===== src/rtl/sim_eoc_mailbox_if.sv =====
// Core data-port bundle between the zero-riscy LSU and the EOC/console mailbox.
interface sim_eoc_mailbox_if;
  logic        data_req_i;
  logic [31:0] data_addr_i;
  logic        data_we_i;
  logic [3:0]  data_be_i;
  logic [31:0] data_wdata_i;
  logic        sel_o;
  logic        data_gnt_o;
  logic        data_rvalid_o;
  logic [31:0] data_rdata_o;

  modport master (
    output data_req_i, data_addr_i, data_we_i, data_be_i, data_wdata_i,
    input  sel_o, data_gnt_o, data_rvalid_o, data_rdata_o
  );

  modport slave (
    input  data_req_i, data_addr_i, data_we_i, data_be_i, data_wdata_i,
    output sel_o, data_gnt_o, data_rvalid_o, data_rdata_o
  );
endinterface


===== src/rtl/sim_eoc_mailbox.sv =====
// Exit-code / putchar mailbox with console FIFO and end-of-simulation sequencer.
// Optional console/finish system tasks: define SIM_EOC_MAILBOX_DISPLAY_EN.
module sim_eoc_mailbox #(
  parameter logic [31:0] ADDR_EXIT    = 32'h8000_0000,
  parameter logic [31:0] ADDR_PUTC    = 32'h8000_0004,
  parameter int unsigned FIFO_DEPTH   = 16,
  parameter int unsigned DRAIN_CYCLES = 10
) (
  input  logic                     clk_i,
  input  logic                     rst_ni,
  sim_eoc_mailbox_if.slave         data_if,
  input  logic                     core_sleeping_i,
  output logic                     char_valid_o,
  output logic [7:0]               char_o,
  input  logic                     char_ready_i,
  output logic                     exit_valid_o,
  output logic [31:0]              exit_code_o,
  output logic                     eoc_o,
  output logic                     finish_o
);

  localparam int unsigned AW  = (FIFO_DEPTH > 1) ? $clog2(FIFO_DEPTH) : 1;
  localparam int unsigned CW  = $clog2(FIFO_DEPTH) + 1;
  localparam int unsigned DCW = (DRAIN_CYCLES > 1) ? $clog2(DRAIN_CYCLES) : 1;
  localparam logic [CW-1:0]  FULL_CNT   = CW'(FIFO_DEPTH);
  localparam logic [DCW-1:0] DRAIN_LOAD = DCW'(DRAIN_CYCLES - 1);

  typedef enum logic [1:0] {RUN, WAIT_SLEEP, DRAIN, DONE} state_e;

  state_e         state_q, state_d;
  logic [DCW-1:0] cnt_q, cnt_d;

  logic [7:0]    mem_q [FIFO_DEPTH];
  logic [AW-1:0] wr_ptr_q, rd_ptr_q;
  logic [CW-1:0] count_q;

  logic hit_exit, hit_putc, putc_st, exit_st;
  logic fifo_full, fifo_empty, push, pop, unused_be;

  assign hit_exit = data_if.data_req_i & (data_if.data_addr_i == ADDR_EXIT);
  assign hit_putc = data_if.data_req_i & (data_if.data_addr_i == ADDR_PUTC);
  assign putc_st  = hit_putc & data_if.data_we_i;
  assign exit_st  = hit_exit & data_if.data_we_i;

  assign fifo_full  = (count_q == FULL_CNT);
  assign fifo_empty = (count_q == '0);

  assign data_if.sel_o      = hit_exit | hit_putc;
  assign data_if.data_gnt_o = data_if.sel_o & ~(putc_st & fifo_full);

  assign push = data_if.data_gnt_o & putc_st & data_if.data_be_i[0];
  assign pop  = char_valid_o & char_ready_i;

  assign char_valid_o = ~fifo_empty;
  assign char_o       = mem_q[rd_ptr_q];
  assign unused_be    = ^data_if.data_be_i[3:1];

  always_ff @(posedge clk_i or negedge rst_ni) begin
    if (!rst_ni) begin
      for (int unsigned i = 0; i < FIFO_DEPTH; i++) mem_q[i] <= '0;
      wr_ptr_q <= '0;
      rd_ptr_q <= '0;
      count_q  <= '0;
    end else begin
      if (push) begin
        mem_q[wr_ptr_q] <= data_if.data_wdata_i[7:0];
        wr_ptr_q        <= wr_ptr_q + AW'(1);
      end
      if (pop) rd_ptr_q <= rd_ptr_q + AW'(1);
      case ({push, pop})
        2'b10:   count_q <= count_q + CW'(1);
        2'b01:   count_q <= count_q - CW'(1);
        default: count_q <= count_q;
      endcase
    end
  end

  // Load data is sampled in the grant cycle, so occupancy reflects pre-push/pop state.
  always_ff @(posedge clk_i or negedge rst_ni) begin
    if (!rst_ni) begin
      data_if.data_rvalid_o <= 1'b0;
      data_if.data_rdata_o  <= '0;
    end else begin
      data_if.data_rvalid_o <= data_if.data_gnt_o;
      if (data_if.data_gnt_o && !data_if.data_we_i) begin
        if (hit_exit) data_if.data_rdata_o <= exit_valid_o ? exit_code_o : '1;
        else          data_if.data_rdata_o <= 32'(count_q);
      end else begin
        data_if.data_rdata_o <= '0;
      end
    end
  end

  always_ff @(posedge clk_i or negedge rst_ni) begin
    if (!rst_ni) begin
      exit_valid_o <= 1'b0;
      exit_code_o  <= '0;
    end else if (data_if.data_gnt_o && exit_st && !exit_valid_o) begin
      exit_valid_o <= 1'b1;
      exit_code_o  <= data_if.data_wdata_i;
    end
  end

  always_ff @(posedge clk_i or negedge rst_ni) begin
    if (!rst_ni) begin
      state_q <= RUN;
      cnt_q   <= '0;
    end else begin
      state_q <= state_d;
      cnt_q   <= cnt_d;
    end
  end

  always_comb begin
    state_d = state_q;
    cnt_d   = cnt_q;
    unique case (state_q)
      RUN:        if (exit_valid_o) state_d = WAIT_SLEEP;
      WAIT_SLEEP: if (core_sleeping_i && fifo_empty) begin
                    state_d = DRAIN;
                    cnt_d   = DRAIN_LOAD;
                  end
      DRAIN:      if (cnt_q == '0) state_d = DONE;
                  else             cnt_d   = cnt_q - DCW'(1);
      DONE:       state_d = DONE;
      default:    state_d = RUN;
    endcase
  end

  assign eoc_o    = (state_q == DRAIN) || (state_q == DONE);
  assign finish_o = (state_q == DONE);

`ifdef SIM_EOC_MAILBOX_DISPLAY_EN
  always_ff @(posedge clk_i) begin
    if (rst_ni) begin
      if (pop) $write("%c", char_o);
      if (state_q == WAIT_SLEEP && state_d == DRAIN) $display("errors=%08x", exit_code_o);
      if (state_q == DRAIN && state_d == DONE) $finish;
    end
  end
`else
  // Console output and simulation finish are left to the enclosing harness.
`endif

endmodule


===== src/flat_wrapper.sv =====
// flat-port wrapper written by rule: the top's interface ports become plain ports
module sim_eoc_mailbox_flat 
#(
  parameter logic [31:0] ADDR_EXIT    = 32'h8000_0000,
  parameter logic [31:0] ADDR_PUTC    = 32'h8000_0004,
  parameter int unsigned FIFO_DEPTH   = 16,
  parameter int unsigned DRAIN_CYCLES = 10
)
  (clk_i, rst_ni, core_sleeping_i, char_valid_o, char_o, char_ready_i, exit_valid_o, exit_code_o, eoc_o, finish_o, data_if_data_req_i, data_if_data_addr_i, data_if_data_we_i, data_if_data_be_i, data_if_data_wdata_i, data_if_sel_o, data_if_data_gnt_o, data_if_data_rvalid_o, data_if_data_rdata_o);
  sim_eoc_mailbox_if data_if_i ();
  input  logic clk_i;
  input  logic rst_ni;
  input  logic core_sleeping_i;
  output logic char_valid_o;
  output logic [7:0] char_o;
  input  logic char_ready_i;
  output logic exit_valid_o;
  output logic [31:0] exit_code_o;
  output logic eoc_o;
  output logic finish_o;
  input wire logic [$bits(data_if_i.data_req_i)-1:0] data_if_data_req_i;
  input wire logic [$bits(data_if_i.data_addr_i)-1:0] data_if_data_addr_i;
  input wire logic [$bits(data_if_i.data_we_i)-1:0] data_if_data_we_i;
  input wire logic [$bits(data_if_i.data_be_i)-1:0] data_if_data_be_i;
  input wire logic [$bits(data_if_i.data_wdata_i)-1:0] data_if_data_wdata_i;
  output wire logic [$bits(data_if_i.sel_o)-1:0] data_if_sel_o;
  output wire logic [$bits(data_if_i.data_gnt_o)-1:0] data_if_data_gnt_o;
  output wire logic [$bits(data_if_i.data_rvalid_o)-1:0] data_if_data_rvalid_o;
  output wire logic [$bits(data_if_i.data_rdata_o)-1:0] data_if_data_rdata_o;
  assign data_if_i.data_req_i = data_if_data_req_i;
  assign data_if_i.data_addr_i = data_if_data_addr_i;
  assign data_if_i.data_we_i = data_if_data_we_i;
  assign data_if_i.data_be_i = data_if_data_be_i;
  assign data_if_i.data_wdata_i = data_if_data_wdata_i;
  assign data_if_sel_o = data_if_i.sel_o;
  assign data_if_data_gnt_o = data_if_i.data_gnt_o;
  assign data_if_data_rvalid_o = data_if_i.data_rvalid_o;
  assign data_if_data_rdata_o = data_if_i.data_rdata_o;
  sim_eoc_mailbox #(.ADDR_EXIT(ADDR_EXIT), .ADDR_PUTC(ADDR_PUTC), .FIFO_DEPTH(FIFO_DEPTH), .DRAIN_CYCLES(DRAIN_CYCLES)) u_core (.clk_i(clk_i), .rst_ni(rst_ni), .data_if(data_if_i), .core_sleeping_i(core_sleeping_i), .char_valid_o(char_valid_o), .char_o(char_o), .char_ready_i(char_ready_i), .exit_valid_o(exit_valid_o), .exit_code_o(exit_code_o), .eoc_o(eoc_o), .finish_o(finish_o));
endmodule

===== config.mk =====
export PLATFORM = ihp-sg13g2
export DESIGN_NAME = sim_eoc_mailbox_flat
export DESIGN_NICKNAME = d
export VERILOG_FILES = /design/src/rtl/sim_eoc_mailbox_if.sv /design/src/rtl/sim_eoc_mailbox.sv /design/src/flat_wrapper.sv
export SDC_FILE = /design/constraint.sdc
export NUM_CORES = 1
export LEC_CHECK = 0
export BUFFER_PORTS_ARGS = -buffer_cell sg13g2_buf_4
export CORE_ASPECT_RATIO = 2
export CORE_MARGIN = 24
export CORE_UTILIZATION = 40
export CTS_CLUSTER_SIZE = 5
export DETAILED_ROUTE_END_ITERATION = 6
export GPL_ROUTABILITY_DRIVEN = 0
export PLACE_DENSITY = 0.69
export SLEW_MARGIN = 0
export SYNTH_ARGS = -nofsm -noshare
export SYNTH_HDL_FRONTEND = slang
export SYNTH_SLANG_ARGS = --single-unit

===== constraint.sdc =====
create_clock -name clk_i -period 1.7 [get_ports clk_i]
set_clock_uncertainty 0.2 [all_clocks]
set_input_delay 0.085 -clock clk_i [delete_from_list [all_inputs] [get_ports clk_i]]
set_output_delay 0.085 -clock clk_i [all_outputs]
set_load 0.005 [all_outputs]

==> results of run 1 <==
-- worst min-delay path by stage --
stage | startpoint | to | slack, ps
finish | data_if_data_req_i | u_core.exit_valid_o | 90
global route | data_if_data_req_i | u_core.exit_valid_o | 60
CTS | data_if_data_req_i | u_core.exit_valid_o | 60
detailed placement | data_if_data_wdata_i[9] | u_core.exit_code_o[9] | 80
global placement | data_if_data_wdata_i[9] | u_core.exit_code_o[9] | 80
floorplan | rst_ni | u_core.cnt_q[0] | -20
-- metrics by stage --
stage	power, mW	worst slack, ps	TNS, ps
after floorplan	8.43	91.9	0
after global placement	8.84	-123	-9210
after detailed placement	8.86	-145	-12130
after CTS	15.6	6.82	0
after global routing	15.9	4.18	0
final	15.5	58.7	0
-- timing repair --
item,in CTS,in global routing
endpoints found under the setup margin,0,3
hold buffers,40,0
gates resized for setup,0,4
endpoints found under the hold margin,119,0
-- layer usage --
metal / global-route usage [%] / wire length [µm] / vias to the layer above
Metal1: - / - / 3211
Metal4: 0.0595 / 392 / 0
Metal3: 9.14 / 13000 / 54
Metal2: 19.5 / 20900 / 2762
Metal5: 0 / 0 / -
-- power groups by stage --
stage,clock network [mW],registers [mW],logic (mW)
after floorplan,0,6.99,1.44
after global placement,0,7.07,1.78
after detailed placement,0,7.07,1.79
after CTS,6.69,7.02,1.86
after global routing,6.89,7.03,1.94
final,6.64,7.02,1.86
-- flip-flops by register name, indices dropped and copies added (netlist names) --
register and cells:
u_core.exit_code_o 32, u_core.data_if.data_rdata_o 32, u_core.data_if.data_rvalid_o 1, u_core.mem_q 128, u_core.state_q 2, u_core.rd_ptr_q 4, u_core.count_q 5, u_core.exit_valid_o 1
u_core.cnt_q 4, u_core.wr_ptr_q 4
-- area by class of cell --
| class | count | area, µm² |
|---|---|---|
| fill | 2059 | 19300 |
| sequential | 213 | 10400 |
| multi-input combinational | 352 | 6060 |
| timing repair buffer | 311 | 4110 |
| clock buffer | 57 | 2590 |
| inverter | 39 | 212 |
| clock inverter | 1 | 7.26 |
-- cells in the final DEF (no fill, tap or decap), types with 10 or more instances in the layout --
master / count
buf_8: 18
dlygate4sd3_1: 40
a21oi_1: 32
dfrbpq_1: 213
buf_16: 57
mux4_1: 40
o21ai_1: 11
nor2_1: 12
mux2_1: 162
buf_1: 73
nand2_1: 16
inv_1: 39
nor3_2: 11
nand2b_1: 10
buf_4: 160
buf_2: 20
-- cell families after synthesis --
logic type      count (synthesis)  share of synthesized area [%]
buf+inv                       102                           4.94
flops                         213                           60.1
xor+xnor                       12                           1.00
mux                           202                           25.7
compound gates                 47                           2.52
simple gates                   91                           5.67
-- critical path, cell delays in order --
cell and delay [ps]:
buf_4 60, nor4_2 140, nand4_1 160, nor4_2 160, buf_2 120, buf_2 100
buf_1 120, nand4_1 150, nand2_1 70, o21ai_1 50, dlygate4sd3_1 380
==> out/metrics.yaml, run 1 <==
status:
  status: "completed"
power:
  switching_share_pct: 15.9
  p_seq_share_pct: 45.2
  combPwrFrac_pct: 12.0
  switchingPower_mw: 2.47
  clkPwrFrac_pct: 42.8
  intPower_mw: 13.1
  p_leak_nw: 1450
  powerDensity_mw_per_mm2: 663
  vdd_drop_max_mv: 4.58
synthesis:
  synthDistinctLibCells: 29
  avgSynthCellArea_um2: 26.0
  postSynthNetCount: 741
  synth-main-ff-cell: "dfrbpq_1"
  ys_warn_count: 1
  yosysTopAreaCellShare_pct: 60.1
  syn_inst: 667
  synth_common_cells: "213 x dfrbpq_1, 162 x mux2_1, 40 x mux4_1"
  synth_seq_cells: 213
  yosys.cell_count.top_type: "dfrbpq_1"
  netlist_area_mm2: 0.0173
  seq_area_frac_synth_pct: 60.1
  synthTopCellsByArea: "dfrbpq_1 60%, mux2_1 17%, mux4_1 8.8%"
  post-synth-top-area-cell: "dfrbpq_1"
global_route:
  grt_pass1_vias: 6658
  antenna_found_initial: 0
  grt_usage_pct: 6.86
  grt_remaining_overflow: 0
  grt_pass1_wl_um: 51500
  grt_max_degree: 9
cts:
  h-tree-depth: 3
  clockRootBuffer: "buf_16"
  cts_sinks: 213
  cts_tree: "done"
  numCtsBuffers: 52
  cts_setup_buffers: 0
  clk_latency_ps: 260
  clk_pin_slew_ps: 20
  cts_buffer_depth: 3
routing:
  routed_wl_um: 34200
  drtAntennaViolNets: 0
  drcViolationCount: 0
  via_count: 6027
  routed_via_density: 6.19
  drt_pre_antenna_iters: 4
  dr.first_iter.drc_count: 315
  wl_per_cell_um: 35.2
floorplanning:
  die_h_um: 343
  coreArea_mm2: 0.0428
  die_area_mm2: 0.0669
  die_x_um: 195
  initial_utilization_pct: 40.6
  io_pins: 153
  tap_cells: 0
  placementRows: 77
layout:
  areaGrowthSynthToFinish_pct: 34.9
  final_cell_area_mm2: 0.0234
  n_antenna_cell: 0
  drive_gt1_share_pct: 28.2
  fin_cells: 973
  fin_util_pct: 54.8
  final_nets: 1043
worst_setup_path:
  r2r-end: "u_core.count_q[4]"
  crit_path_end: "u_core.count_q[4]"
  r2r_cells: 6
  cp_max_fo: 5
  worstPathArrival_ps: 1580
  required_ps: 1640
  crit_start: "data_if_data_addr_i[3]"
  cp-end-kind: "flop"
  rrSetupSlack_ps: 120
  cp-start-kind: "input pin"
  crit_type: "in -> reg"
  reg2reg_from: "u_core.count_q[0]"
timing:
  drv_slew: 0
  finalHoldViolations: 0
  period_needed_ps: 1640
  drv_fanout: 0
  grt_setup_unrepaired: "false"
  fmax_mhz: 609
  setup_violations: 0
  fin_crit_sh_pct: 96.5
  max_slew.worst_pin.slew_ps: 250
  fin_hold_ws_ps: 88.6
  slew_headroom_pct: 90.0
placement:
  place_area_mm2: 0.0202
  dp_hpwl_um: 26600
  portBuffers: 149
  dp_cells: 875
worst_hold_path:
  worstHoldPathCells: 6
  worstHoldPathType: "in -> reg"
flow_run:
  drv_cap: 0
Note: power is estimated with default switching activity, not from simulation.
==> run 2, diff against run 1 <==
Settings changed: CORE_ASPECT_RATIO 2 to unset.
==> run 2 against run 1 <==
Net effect:
- routed wire length increased by 6.8%
- register-to-register slack got worse by 30 ps
- global-route usage up 0.53 points
- critical path type is now reg -> out
- critical endpoint is now char_o[7]
==> out/metrics.yaml, run 2 (synthesis results as in run 1) <==
layout:
  areaGrowthSynthToFinish_pct: 34.5
  top_register: "u_core.mem_q"
  fin_cells: 981  # +0.82%
  final_cell_mix: "211 x dfrbpq_1, 170 x buf_4, 162 x mux2_1, 78 x buf_1, 48 x buf_16"
  largest_reg_flops: 128  # unchanged
  n_antenna_cell: 0  # unchanged
  fill_cells: 2094  # +1.7%
  final_cell_area_mm2: 0.0233  # -0.35%
  reg.largest.list: "u_core.mem_q (128), u_core.data_if.data_rdata_o (32), u_core.exit_code_o (32)"
  final_nets: 1051  # +0.77%
  layout_commonest_cell: "dfrbpq_1"
  drive_gt1_share_pct: 28.3  # +0.18 points
routing:
  wl_per_cell_um: 37.3  # +6.0%
  drcViolationCount: 0  # unchanged
  drtAntennaViolNets: 0  # unchanged
  dr.first_iter.drc_count: 356  # +13%
  drt_pre_antenna_iters: 4  # unchanged
  routed_wl_um: 36600  # +6.8%
  via_count: 6174  # +2.4%
  routed_via_density: 6.29  # +1.6%
floorplanning:
  die_x_um: 256  # +31%
  die_h_um: 256  # -25%
  placementRows: 54  # -30%
  die_area_mm2: 0.0657  # -1.8%
  coreArea_mm2: 0.0424  # -0.76%
  tap_cells: 0  # unchanged
  initial_utilization_pct: 40.9  # +0.31 points
  io_pins: 153  # unchanged
timing:
  max_slew.worst_pin.slew_ps: 247  # -3.55 ps
  period_needed_ps: 1630  # -13.0 ps
  fin_hold_ws_ps: 58.7  # -29.9 ps
  drv_slew: 0  # unchanged
  finalHoldViolations: 0  # unchanged
  drv_fanout: 0  # unchanged
  fmax_mhz: 614  # +0.80%
  slew_headroom_pct: 90.2  # +0.14 points
  setup_violations: 0  # unchanged
  tns_ps: 0  # unchanged
  grt_setup_unrepaired: "true"
  fin_crit_sh_pct: 95.8  # -0.77 points
worst_setup_path:
  crit_type: "reg -> out"
  r2r-end: "u_core.count_q[4]"
  reg2reg_from: "u_core.count_q[0]"
  cp-start-kind: "flop"
  cp_max_fo: 5  # unchanged
  cp-end-kind: "output port"
  crit_path_end: "char_o[7]"
  crit_start: "u_core.rd_ptr_q[0]"
  required_ps: 1410  # -230 ps
  rrSetupSlack_ps: 90  # -30 ps
  worstPathArrival_ps: 1340  # -240 ps
  r2r_cells: 6  # unchanged
cts:
  cts_tree: "done"
  h-tree-depth: 3  # unchanged
  cts_buffer_depth: 3  # unchanged
  clk_latency_ps: 310  # +50 ps
  cts_sinks: 213  # unchanged
  clockRootBuffer: "buf_8"
  cts_setup_buffers: 0  # unchanged
  numCtsBuffers: 52  # unchanged
  clk_pin_slew_ps: 20  # about the same
status:
  status: "completed"
placement:
  portBuffers: 149  # unchanged
  place_area_mm2: 0.0202  # +0.37%
  dp_hpwl_um: 26600  # about the same
  dp_cells: 882  # +0.80%
power:
  design_power_total_mw: 15.2  # -2.3%
  p_leak_nw: 1420  # -2.1%
  powerDensity_mw_per_mm2: 650  # -2.0%
  vdd_drop_max_mv: 7.93  # +73%
global_route:
  grt_pass1_wl_um: 54500  # +5.7%
  grt_usage_pct: 7.39  # +0.53 points
  grt_max_degree: 9  # unchanged
  grt_pass1_vias: 6848  # +2.9%
  antenna_found_initial: 0  # unchanged
  grt_remaining_overflow: 0  # unchanged
worst_hold_path:
  worstHoldPathType: "in -> reg"
  min-delay-start: "data_if_data_req_i"
  worstHoldPathCells: 6  # unchanged
flow_run:
  drv_cap: 0  # unchanged
run 2: worst min-delay path by stage:
stage                                    to  slack, ps
3_5_place_dp         u_core.exit_code_o[28]         80
4_1_cts        u_core.data_if.data_rvalid_o         60
3_3_place_gp         u_core.exit_code_o[26]         80
6_report       u_core.data_if.data_rvalid_o         60
2_1_floorplan               u_core.cnt_q[0]        -20
5_1_grt        u_core.data_if.data_rvalid_o         70
run 2: final cells by class:
cell class | instances | area (µm²) | share of cell area, %
Sequential cell | 213 | 10400 | 44.7
Multi-Input combinational cell | 352 | 6060 | 26.0
Timing Repair Buffer | 319 | 4220 | 18.1
Clock buffer | 57 | 2390 | 10.2
Inverter | 39 | 212 | 0.910
Clock inverter | 1 | 7.26 | 0.0311
run 2: timing repair:
action                                  in CTS  in global routing
hold buffers                                41                  0
endpoints found under the setup margin       8                  6
gates resized for setup                      8                  1
gates cloned                                 0                  0
pin swaps                                    0                  0
endpoints found under the hold margin      159                  0
run 2: critical path, stage by stage, from the launching register on:
cell and delay (ps):
dfrbpq_2 230, buf_4 140, buf_4 140, mux4_1 240
mux4_1 210, buf_4 90
run 2: stage by stage:
stage | worst slack, ps | util, %
floorplan | 91.9 | -
global placement | -98.3 | 47.7
detailed placement | -95.3 | 47.7
CTS | 20.1 | 55.0
global route | -29.0 | 55.0
finish | 71.7 | 55.0
run 2: power by group:
group          switching (mW)  total (mW)  internal, mW
combinational           0.611        1.91          1.30
clock                    1.77        6.23          4.46
sequential              0.106        7.02          6.92
total                    2.48        15.2          12.7
run 2: per-layer routing:
| layer | global-route usage [%] | up-vias | routed length, µm |
|---|---|---|---|
| Metal1 | - | 3215 | - |
| Metal2 | 18.9 | 2914 | 20400 |
| Metal3 | 11.4 | 45 | 15800 |
| Metal4 | 0 | 0 | 347 |
| Metal5 | 0 | - | 0 |
==> run 3, diff against run 2 <==
Settings changed: PLACE_DENSITY 0.69 to 0.72, SKIP_CTS_REPAIR_TIMING set to 1.
==> run 3 against run 2 <==
Net effect:
- critical path depth rose by 4
- count of clock-buffer cells in the layout did not move
- global-route usage fell by 0.31 points
- sequential power barely moved
- routed wire length fell by 1.5%
- power rose by 0.52%
- register-to-register slack improved by 60 ps
- non-clock buffer count fell by 7
- final area barely moved
- critical path type is now in -> reg
- largest power group unchanged
==> out/metrics.yaml, run 3 (synthesis results as in run 1) <==
status:
  status: "completed"
layout:
  areaGrowthSynthToFinish_pct: 34.6  # about the same
  final_cell_mix: "211 x dfrbpq_1, 164 x buf_4, 162 x mux2_1, 73 x buf_1, 49 x buf_16"
  largest_reg_flops: 128  # unchanged
  fill_cells: 2046  # -2.3%
  reg.largest.list: "u_core.mem_q (128), u_core.data_if.data_rdata_o (32), u_core.exit_code_o (32)"
  n_antenna_cell: 0  # unchanged
  top_register: "u_core.mem_q"
  drive_gt1_share_pct: 28.5  # +0.20 points
  layout_commonest_cell: "dfrbpq_1"
  final_nets: 1044  # -0.67%
  fin_util_pct: 55.0  # about the same
worst_setup_path:
  cp_slowest_cell: "dlygate4sd3_1"
  cp-start-kind: "input pin"
  cp_max_fo: 8  # +3
  r2r_cells: 8  # +2
  cp-end-kind: "flop"
  worstPathArrival_ps: 1610  # +270 ps
  max_stage_delay_ps: 370  # +130 ps
  crit_top_cell: "buf_4"
  crit_type: "in -> reg"
  required_ps: 1690  # +280 ps
  crit_chain: "dlygate4sd3_1 > buf_4 > and3_1 > nand3_1 > buf_4 > buf_16 > nor3_2 > buf_4 > mux2_1"
global_route:
  grt_remaining_overflow: 0  # unchanged
  grt_pass1_vias: 6613  # -3.4%
  antenna_found_initial: 0  # unchanged
  grt_pass1_wl_um: 51900  # -4.7%
  grt_usage_pct: 7.08  # -0.31 points
  grt_max_degree: 9  # unchanged
timing:
  grt_setup_unrepaired: "false"
  setup_slack_ps: 76.0  # +4.31 ps
  drv_slew: 0  # unchanged
  max_slew.worst_pin.slew_ps: 299  # +51.8 ps
  tns_ps: 0  # unchanged
  setup_violations: 0  # unchanged
  period_needed_ps: 1620  # -4.31 ps
  slew_headroom_pct: 88.1  # -2.1 points
  fin_crit_sh_pct: 95.5  # -0.25 points
  finalHoldViolations: 0  # unchanged
  fmax_mhz: 616  # +0.27%
  drv_fanout: 0  # unchanged
power:
  p_leak_nw: 1420  # +0.55%
  intPower_mw: 12.8  # +0.61%
  powerDensity_mw_per_mm2: 653  # +0.43%
  switchingPower_mw: 2.49  # about the same
  vdd_drop_max_mv: 6.50  # -18%
  clkPwrFrac_pct: 40.8  # -0.3 points
  combPwrFrac_pct: 13.1  # +0.5 points
  p_seq_share_pct: 46.1  # -0.2 points
  switching_share_pct: 16.3  # -0.078 points
cts:
  cts_tree: "done"
  cts_sinks: 213  # unchanged
  h-tree-depth: 3  # unchanged
  clockRootBuffer: "buf_8"
  clk_pin_slew_ps: 20  # about the same
  clk_latency_ps: 310  # about the same
  cts_buffer_depth: 3  # unchanged
  numCtsBuffers: 52  # unchanged
floorplanning:
  die_h_um: 256  # unchanged
  coreArea_mm2: 0.0424  # unchanged
  die_x_um: 256  # unchanged
  io_pins: 153  # unchanged
  tap_cells: 0  # unchanged
  initial_utilization_pct: 40.9  # unchanged
  die_area_mm2: 0.0657  # unchanged
  placementRows: 54  # unchanged
routing:
  routed_via_density: 6.29  # about the same
  via_count: 6130  # -0.71%
  dr.first_iter.drc_count: 245  # -31%
  drtAntennaViolNets: 0  # unchanged
  drcViolationCount: 0  # unchanged
  drt_pre_antenna_iters: 4  # unchanged
  routed_wl_um: 36000  # -1.5%
  wl_per_cell_um: 37.0  # -0.77%
worst_hold_path:
  worstHoldPathType: "in -> reg"
  worstHoldPathCells: 5  # -1
placement:
  dp_slack_ps: -192  # -97.2 ps
  dp_hpwl_um: 26200  # -1.5%
  portBuffers: 149  # unchanged
flow_run:
  drv_cap: 0  # unchanged
-- run 3: cell count changes in the layout (fill, tap and decap cells not counted) --
| cell | before | now |
|---|---|---|
| dlygate4sd3_1 | 41 | 39 |
| buf_4 | 170 | 164 |
| buf_1 | 78 | 73 |
| buf_16 | 48 | 49 |
| buf_2 | 13 | 12 |
| buf_8 | 26 | 32 |
-- run 3: per-layer routing --
| layer | track usage (%) | routed length (µm) | vias to the layer above |
|---|---|---|---|
| Metal5 | 0 | 0 | - |
| Metal1 | - | - | 3204 |
| Metal3 | 10.8 | 14900 | 51 |
| Metal4 | 0.126 | 614 | 0 |
| Metal2 | 18.2 | 20500 | 2875 |
-- run 3: final cells by class --
class	count	area [µm²]	area share (%)
inverter	39	212	0.909
clock inverter	1	7.26	0.0311
sequential	213	10400	44.7
multi-input combinational	352	6060	25.9
timing repair buffer	312	4240	18.2
clock buffer	57	2390	10.2
-- run 3: worst paths after layout --
path / from / endpoint / slack, ps
hold / removal: data_if_data_req_i / u_core.data_if.data_rvalid_o / 20
setup reg to reg: u_core.count_q[3] / u_core.mem_q[57] / 150
setup / recovery: data_if_data_we_i / u_core.mem_q[57] / 80
min in group asynchronous: rst_ni / u_core.data_if.data_rdata_o[6] / 330
hold reg to reg: u_core.cnt_q[2] / u_core.cnt_q[2] / 100
max in group asynchronous: rst_ni / u_core.mem_q[94] / 540
-- run 3: worst max-delay path: cells and delay by family --
kind | cells | cell delay [ps]
buffers and inverters | 5 | 890
and+or+nand+nor | 3 | 480
muxes | 1 | 160
-- run 3: power by group through the flow --
stage | Combinational, mW | Clock, mW | Sequential, mW
finish | 1.99 | 6.22 | 7.03
global route | 2.08 | 6.45 | 7.04
CTS | 1.86 | 6.25 | 7.05
detailed placement | 1.85 | 0 | 7.10
global placement | 1.85 | 0 | 7.10
floorplan | 1.44 | 0 | 6.99
-- run 3: stage by stage --
| step | hold slack (ps) | instances | instance area [µm²] | power (mW) |
|---|---|---|---|---|
| 2_1_floorplan | -18.0 | 667 | 17300 | 8.43 |
| 3_3_place_gp | 80.6 | 874 | 20300 | 8.95 |
| 3_5_place_dp | 80.5 | 874 | 20300 | 8.96 |
| 4_1_cts | -257 | 932 | 22600 | 15.2 |
| 5_1_grt | 17.1 | 974 | 23300 | 15.6 |
| 6_report | 22.3 | 974 | 23300 | 15.2 |
